<file path="config.mk">
export PLATFORM = ihp-sg13g2
export DESIGN_NAME = tl_scratchpad_responder
export DESIGN_NICKNAME = d
export VERILOG_FILES = /design/src/rtl/tl_scratchpad_responder.sv
export SDC_FILE = /design/constraint.sdc
export NUM_CORES = 2
export LEC_CHECK = 0
export ABC_CLOCK_PERIOD_IN_PS = 4300
export BUFFER_PORTS_ARGS = -buffer_cell sg13g2_buf_1
export CORE_MARGIN = 25
export CORE_UTILIZATION = 45
export CTS_BUF_LIST = sg13g2_buf_2 sg13g2_buf_4 sg13g2_buf_8
export CTS_CLUSTER_DIAMETER = 100
export CTS_CLUSTER_SIZE = 4
export DETAILED_ROUTE_END_ITERATION = 10
export PLACE_DENSITY_LB_ADDON = 0.25
export SLEW_MARGIN = 10
export SYNTH_ARGS = -nofsm -noshare
export SYNTH_HDL_FRONTEND = slang
export SYNTH_SLANG_ARGS = --single-unit
</file>
<file path="constraint.sdc">
create_clock -name clock -period 4.3 [get_ports clock]
set_clock_uncertainty 0.05 [all_clocks]
set_input_delay 0.645 -clock clock [delete_from_list [all_inputs] [get_ports clock]]
set_output_delay 0.645 -clock clock [all_outputs]
set_load 0.1 [all_outputs]
</file>
<file path="src/rtl/tl_scratchpad_responder.sv">
// TileLink-UL/UH manager endpoint backed by a 64-bit-wide scratchpad.
// One transaction in flight; Get/Put single and multi-beat, denied otherwise.
module tl_scratchpad_responder #(
    parameter int DEPTH_WORDS = 32,
    parameter int MAX_SIZE    = 6,
    parameter int SINK_ID     = 0
) (
    input  logic        clock,
    input  logic        reset,
    input  logic        io_a_valid,
    output logic        io_a_ready,
    input  logic [2:0]  io_a_bits_opcode,
    input  logic [2:0]  io_a_bits_param,
    input  logic [3:0]  io_a_bits_size,
    input  logic [4:0]  io_a_bits_source,
    input  logic [31:0] io_a_bits_address,
    input  logic [7:0]  io_a_bits_mask,
    input  logic [63:0] io_a_bits_data,
    input  logic        io_a_bits_corrupt,
    output logic        io_d_valid,
    input  logic        io_d_ready,
    output logic [2:0]  io_d_bits_opcode,
    output logic [1:0]  io_d_bits_param,
    output logic [3:0]  io_d_bits_size,
    output logic [4:0]  io_d_bits_source,
    output logic [2:0]  io_d_bits_sink,
    output logic        io_d_bits_denied,
    output logic [63:0] io_d_bits_data,
    output logic        io_d_bits_corrupt
);

    localparam int AW = $clog2(DEPTH_WORDS);
    localparam logic [3:0] MAX_SZ = 4'(MAX_SIZE);
    localparam logic [2:0] SINK = 3'(SINK_ID);

    localparam logic [2:0] OP_PUT_FULL = 3'd0;
    localparam logic [2:0] OP_PUT_PART = 3'd1;
    localparam logic [2:0] OP_ARITH    = 3'd2;
    localparam logic [2:0] OP_LOGIC    = 3'd3;
    localparam logic [2:0] OP_GET      = 3'd4;
    localparam logic [2:0] OP_HINT     = 3'd5;

    localparam logic [2:0] D_ACK      = 3'd0;
    localparam logic [2:0] D_ACK_DATA = 3'd1;
    localparam logic [2:0] D_HINT_ACK = 3'd2;

    typedef enum logic [1:0] {
        IDLE,
        WRITE,
        RESP_DATA,
        RESP_ACK
    } state_t;

    state_t          state;
    logic [2:0]      beat;
    logic [2:0]      last;
    logic [AW-1:0]   base;
    logic            denied;
    logic            a_ready;
    logic            d_valid;
    logic [2:0]      d_opcode;
    logic [3:0]      d_size;
    logic [4:0]      d_source;
    logic            d_denied;
    logic            d_corrupt;

    logic [63:0]     mem [DEPTH_WORDS];

    logic            a_fire;
    logic            d_fire;
    logic            a_denied;
    logic [AW-1:0]   a_idx;
    logic [2:0]      a_last;
    logic            a_is_write;
    logic [AW-1:0]   rd_idx;
    logic            wr_en;
    logic [AW-1:0]   wr_idx;
    logic            unused_ok;

    // Index of the last beat (beats - 1) for a given log2 transfer size.
    function automatic logic [2:0] last_beat(input logic [3:0] sz);
        if (sz <= 4'd3) begin
            return 3'd0;
        end else if (sz == 4'd4) begin
            return 3'd1;
        end else if (sz == 4'd5) begin
            return 3'd3;
        end else begin
            return 3'd7;
        end
    endfunction

    assign a_fire     = io_a_valid & a_ready;
    assign d_fire     = d_valid & io_d_ready;
    assign a_idx      = io_a_bits_address[AW+2:3];
    assign a_last     = last_beat(io_a_bits_size);
    assign a_is_write = ~io_a_bits_opcode[2];
    assign rd_idx     = base + AW'(beat);
    assign unused_ok  = ^{io_a_bits_param, io_a_bits_address[2:0]};

    // Request legality: address range, size limit and supported opcodes.
    always_comb begin
        a_denied = 1'b0;
        if (|io_a_bits_address[31:AW+3]) begin
            a_denied = 1'b1;
        end
        if (io_a_bits_size > MAX_SZ) begin
            a_denied = 1'b1;
        end
        unique case (io_a_bits_opcode)
            OP_ARITH, OP_LOGIC, 3'd6, 3'd7: a_denied = 1'b1;
            default: ;
        endcase
    end

    // Scratchpad write port: first beat from IDLE, later beats from WRITE.
    always_comb begin
        wr_en  = 1'b0;
        wr_idx = a_idx;
        if (a_fire && !io_a_bits_corrupt) begin
            if (state == IDLE) begin
                wr_en = a_is_write & ~a_denied;
            end else if (state == WRITE) begin
                wr_en  = ~denied;
                wr_idx = base + AW'(beat);
            end
        end
    end

    // Byte-masked scratchpad storage; contents are not reset.
    always_ff @(posedge clock) begin
        if (wr_en) begin
            for (int i = 0; i < 8; i++) begin
                if (io_a_bits_mask[i]) begin
                    mem[wr_idx][8*i +: 8] <= io_a_bits_data[8*i +: 8];
                end
            end
        end
    end

    // Transaction FSM with registered handshake and D header outputs.
    always_ff @(posedge clock or negedge reset) begin
        if (!reset) begin
            state     <= IDLE;
            beat      <= 3'd0;
            last      <= 3'd0;
            base      <= '0;
            denied    <= 1'b0;
            a_ready   <= 1'b1;
            d_valid   <= 1'b0;
            d_opcode  <= 3'd0;
            d_size    <= 4'd0;
            d_source  <= 5'd0;
            d_denied  <= 1'b0;
            d_corrupt <= 1'b0;
        end else begin
            unique case (state)
                IDLE: begin
                    if (a_fire) begin
                        base     <= a_idx;
                        last     <= a_last;
                        denied   <= a_denied;
                        beat     <= 3'd0;
                        d_size   <= io_a_bits_size;
                        d_source <= io_a_bits_source;
                        d_denied <= a_denied;
                        unique case (io_a_bits_opcode)
                            OP_PUT_FULL, OP_PUT_PART,
                            OP_ARITH, OP_LOGIC: begin
                                d_opcode  <= D_ACK;
                                d_corrupt <= 1'b0;
                                if (a_last == 3'd0) begin
                                    state   <= RESP_ACK;
                                    a_ready <= 1'b0;
                                    d_valid <= 1'b1;
                                end else begin
                                    state <= WRITE;
                                    beat  <= 3'd1;
                                end
                            end
                            OP_HINT: begin
                                state     <= RESP_ACK;
                                a_ready   <= 1'b0;
                                d_valid   <= 1'b1;
                                d_opcode  <= D_HINT_ACK;
                                d_corrupt <= 1'b0;
                            end
                            default: begin
                                state     <= RESP_DATA;
                                a_ready   <= 1'b0;
                                d_valid   <= 1'b1;
                                d_opcode  <= D_ACK_DATA;
                                d_corrupt <= a_denied;
                            end
                        endcase
                    end
                end
                WRITE: begin
                    if (a_fire) begin
                        beat <= beat + 3'd1;
                        if (beat == last) begin
                            state   <= RESP_ACK;
                            a_ready <= 1'b0;
                            d_valid <= 1'b1;
                        end
                    end
                end
                RESP_DATA: begin
                    if (d_fire) begin
                        if (beat == last) begin
                            state     <= IDLE;
                            beat      <= 3'd0;
                            a_ready   <= 1'b1;
                            d_valid   <= 1'b0;
                            d_opcode  <= 3'd0;
                            d_size    <= 4'd0;
                            d_source  <= 5'd0;
                            d_denied  <= 1'b0;
                            d_corrupt <= 1'b0;
                        end else begin
                            beat <= beat + 3'd1;
                        end
                    end
                end
                RESP_ACK: begin
                    if (d_fire) begin
                        state     <= IDLE;
                        beat      <= 3'd0;
                        a_ready   <= 1'b1;
                        d_valid   <= 1'b0;
                        d_opcode  <= 3'd0;
                        d_size    <= 4'd0;
                        d_source  <= 5'd0;
                        d_denied  <= 1'b0;
                        d_corrupt <= 1'b0;
                    end
                end
                default: begin
                    state   <= IDLE;
                    a_ready <= 1'b1;
                    d_valid <= 1'b0;
                end
            endcase
        end
    end

    assign io_a_ready        = a_ready;
    assign io_d_valid        = d_valid;
    assign io_d_bits_opcode  = d_opcode;
    assign io_d_bits_param   = 2'd0;
    assign io_d_bits_size    = d_size;
    assign io_d_bits_source  = d_source;
    assign io_d_bits_sink    = SINK;
    assign io_d_bits_denied  = d_denied;
    assign io_d_bits_corrupt = d_corrupt;
    assign io_d_bits_data    = (state == RESP_DATA && !denied) ? mem[rd_idx] : 64'd0;

endmodule

</file>
After elaboration in Yosys (flattened, before gate mapping)
Memories as Yosys holds them, arrays and structs flattened. Cells that the tools add are included.

Register bits after elaboration: 30. Bits in writable memories: 2048. Bits of input ports: 124. Logic and storage cells: 149. Memories: 1.

Memories: mem (words 32, bits a word 64, read ports 1, clocked after Yosys merged registers in 0, wr ports 1, RTL line 67) `logic [63:0] mem [DEPTH_WORDS];`.

Add/subtract/negate cells: 2. Order comparisons: 2. Equal/unequal tests: 19. Mux-type cells: 90. Bitwise operators: 6. Reduce and logical (&&, ||, !) cells: 17.

Operator list (number): $mux W64 (1); $mux W1 (49); $mux W5 (7); $mux W3 (11); $reduce_or A24 Y1 (1); $mux W4 (4); $pmux W5 S3 (1); $mux W2 (7); $pmux W3 S4 (1); $pmux W4 S3 (1); $ne A2 B2 Y1 const B (5); $eq A3 B3 Y1 const B (3); $pmux W3 S3 (1); $eq A4 B3 Y1 const B (2); $pmux W1 S4 (2); $pmux W2 S2 (2); $pmux W2 S4 (1); $reduce_or A4 Y1 (2); $reduce_and A7 Y1 (1); $eq A3 B2 Y1 const B (2); $logic_not A3 Y1 (2); $pmux W1 S3 (2); $reduce_and A6 Y1 (1); $add A5 B3 Y5 (1); 19 further kinds (26).

Depth between registers and ports, before layout
Depth after elaboration: 10. Gate-level depth with buffers: 16. Mapped depth without buffers: 7.

Least setup slack after synthesis
Ideal clock, no wire load.

Path type: register -> output. Start point: register beat[0]. End point: output port io_d_bits_data[10]. Arrival time: 1.897 ns. Data required time: 3.605 ns. Path slack: 1.708 ns. Stages on the path, launching flop included: 13. Path buffers: 6. Path through: dfrbpq_1 buf_8 and2_1 buf_4 nor2_1 buf_4 buf_4 buf_4 buf_2 mux4_1 mux2_1 a22oi_1 nand2_1.

Cells in the longest elaborated chain, start to end: 3.

Ends and longest elaborated chain: from (decl) (RTL line 55) `logic [2:0] beat;`; from (signal assigned) (RTL line 200) `beat <= beat + 3'd1;`; from (signal assigned) (RTL line 221) `beat <= beat + 3'd1;`; $add A5 B3 Y5 (RTL line 98) `assign rd_idx = base + AW'(beat);`; $mem_v2 Z32 W64; $mux W64 (RTL line 256) `assign io_d_bits_data = (state == RESP_DATA && !denied) ? mem[rd_idx] : 64'd0;`; to (decl) (RTL line 28) `output logic [63:0] io_d_bits_data,`.

Every way passes these cells.

Worst setup path after layout
Start point: register base[0]. End point: output port io_d_bits_data[45].

Cells in the longest elaborated chain, start to end: 3.

Ends and longest elaborated chain: from (decl) (RTL line 57) `logic [AW-1:0] base;`; from (signal assigned) (RTL line 160) `base <= a_idx;`; $add A5 B3 Y5 (RTL line 98); $mem_v2 Z32 W64; $mux W64 (RTL line 256).

Every way passes these cells.

==> out/metrics.cfg <==
[place]
place_congestion=0.480
place_area_sq_um=196000
place_ws_ps=292
port_buffers=196
post-dp-hpwl_um=291000

[synthesis]
synth-xor-area-share_pct=0.0627
synth_comb_area_leader=multiplexers
synth-simple-area-share_pct=2.74
synthMuxAreaShare_pct=25.8
synth_flop_cell=dfrbpq_1
yosys_warnings=1
ys_seq_elements=2077
synth-compound-area-share_pct=8.47
netlist_area_sq_um=185000
ys_types=39
syn-mean-instance-area_sq_um=24.8
ys_seq_area_share_pct=55.0
syn-instance-count=7472

[pwr]
peakVddDrop_mv=10.4
leakage_nw=13700
p_per_area_nw_per_um2=294

[clock_tree]
cts_buffers=665
tritoncts=done
hold_buffers=0
clkSlewWorstSetupHoldPaths_ps=20
clock-root-buffer=buf_8
cts_sinks=2077
htree_levels=7
cts_buffer_depth=4
clk_latency_ps=560

[grt]
antenna_found_initial=23
grt_max_degree=17
grt_use_metal4_pct=0.181
grt_pass1_wl_um=557000
track_usage_pct=9.96
grt_pass1_vias=69400
grt_util_metal2_pct=23.1
busiest_layer=Metal2
grt_overflow=0
grt_use_metal3_pct=17.1

[status]
violations=max-fanout violations
status=finished with violations

[layout]
final_cell_area_sq_um=213000
final_common_cell=dfrbpq_1
layout_common_cells=dfrbpq_1 (2077), tiehi (2048), mux2_1 (1557)
fillerInstances=21400
layout-drive-gt1-share_pct=10.5
area_growth_syn_to_layout_pct=14.9
fin_nets=10500

[routing]
drt_iter0_markers=3386
post_drt_wl_per_cell_um=36.9
ant_nets=0
first_pass_iters=5
viasPerCell=6.24
drt-total-wl_um=384000
drc_errors=0
dr_total_vias=64900

[worst_setup_path]
worst_setup_path_start_kind=flop
r2r_cells=13
cp-end-kind=output pin
cp.required_ps=3610
r2r-start=base[0]
arrival_ps=3240
crit_start=base[0]
worstPathMaxFanout=8
r2r-end=mem[0][6]
rrSetupSlack_ps=800
critPathKind=flop to output pin
endpoint=io_d_bits_data[45]

[floorplanning]
die_h_um=691
dieArea_sq_um=478000
floorplan.rows=169
taps=0
start_util_pct=45.2
die_x_um=691
core_sq_um=409000
ios=209

[sta]
tightest_slew_ps=1240
max_freq_mhz=254
fin_tns_setup_ps=0
rsz0062_at_grt=false
finalHoldViolCount=0
drv_fanout=1
period_minus_slack_ps=3940
holdWs_ps=241
finalSetupViolCount=0
slew_headroom_pct=50.5
final_max_slew_viol_count=0
worst_slack_ps=365
finalCritPeriodShare_pct=91.5

[run]
maxCapViolCount=0

[hold_path]
hold_path_class=flop to flop
hold_depth=2

## repair_timing
action                     in CTS  in global routing
pin swaps                       2                  1
gates cloned                    0                  0
resized for setup               3                  9
setup endpoints to repair      39                 38
setup buffers                   6                  2
## through the flow
step                instances  utilization (%)  total power, mW
floorplan                9524                -             41.0
global route            10400             52.0             64.3
finish                  10400             52.0             62.6
global placement         9674             47.8             44.1
detailed placement       9674             47.8             44.2
CTS                     10400             52.0             62.7
## Yosys cell counts (all sizes together), types with 7 or more instances
master	count	share of area [%]
inv	20	0.059
mux4	511	11
nor2	132	0.68
and2	18	0.088
nor2b	14	0.073
nand4	22	0.13
nand2b	25	0.14
nor3	17	0.11
mux2	1557	15
nand3	49	0.24
a21oi	14	0.074
o21ai	1531	7.5
nor4	7	0.041
nand2	250	0.99
and3	22	0.15
a22oi	144	0.84
buf	1030	7.9
dfrbpq	2077	55
## how the worst min path moves through the flow
stage                             start                   to
global route        io_a_bits_source[2]  io_d_bits_source[2]
CTS                 io_a_bits_source[2]  io_d_bits_source[2]
detailed placement          mem[16][13]          mem[16][13]
global placement    io_d_bits_opcode[0]  io_d_bits_opcode[0]
finish                      mem[14][44]          mem[14][44]
floorplan                    mem[2][40]           mem[2][40]
## power by group
part,internal [mW],total [mW],switching [mW]
Combinational,10.5,17.3,6.85
Sequential,26.5,26.6,0.115
Clock,12.2,18.7,6.40
## sequential cells by signal, indices dropped and copies added, names as in the netlist, 2 cells and up
name / flops
io_d_bits_size: 4
state: 2
io_d_bits_source: 5
mem: 2048
beat: 3
last: 3
base: 5
io_d_bits_opcode: 2
## area by class of cell
class / instances / area (sq um) / area share (%)
timing repair buffer: 1188 / 10400 / 4.88
multi-input combinational: 4343 / 68600 / 32.2
antenna: 1 / 5.44 / 0.00256
clock inverter: 2 / 12.7 / 0.00597
inverter: 20 / 109 / 0.0512
tie: 2054 / 14900 / 7.01
clock buffer: 721 / 17000 / 7.99
sequential: 2077 / 102000 / 47.8
## per-layer routing
layer | wire (um) | share of wire (%)
Metal5 | 313 | 0.082
Metal3 | 178000 | 46
Metal2 | 197000 | 51
Metal4 | 8300 | 2.2
## worst max-delay path, stage by stage (launching register included)
cell	delay, ps
dfrbpq_1	250
buf_1	210
nand3_1	200
a221oi_1	260
or2_1	280
buf_2	290
buf_2	240
buf_1	300
mux2_1	240
a22oi_1	90
nand2_1	170
buf_8	150
## logic make-up after synthesis
group                  Yosys count
XOR/XNOR                         8
AO/OA/AOI/OAI                 1696
buffers and inverters         1050
flip-flops                    2077
other                            2
AND/OR/NAND/NOR                571
multiplexers                  2068
Power figures use the tool's default switching activity.
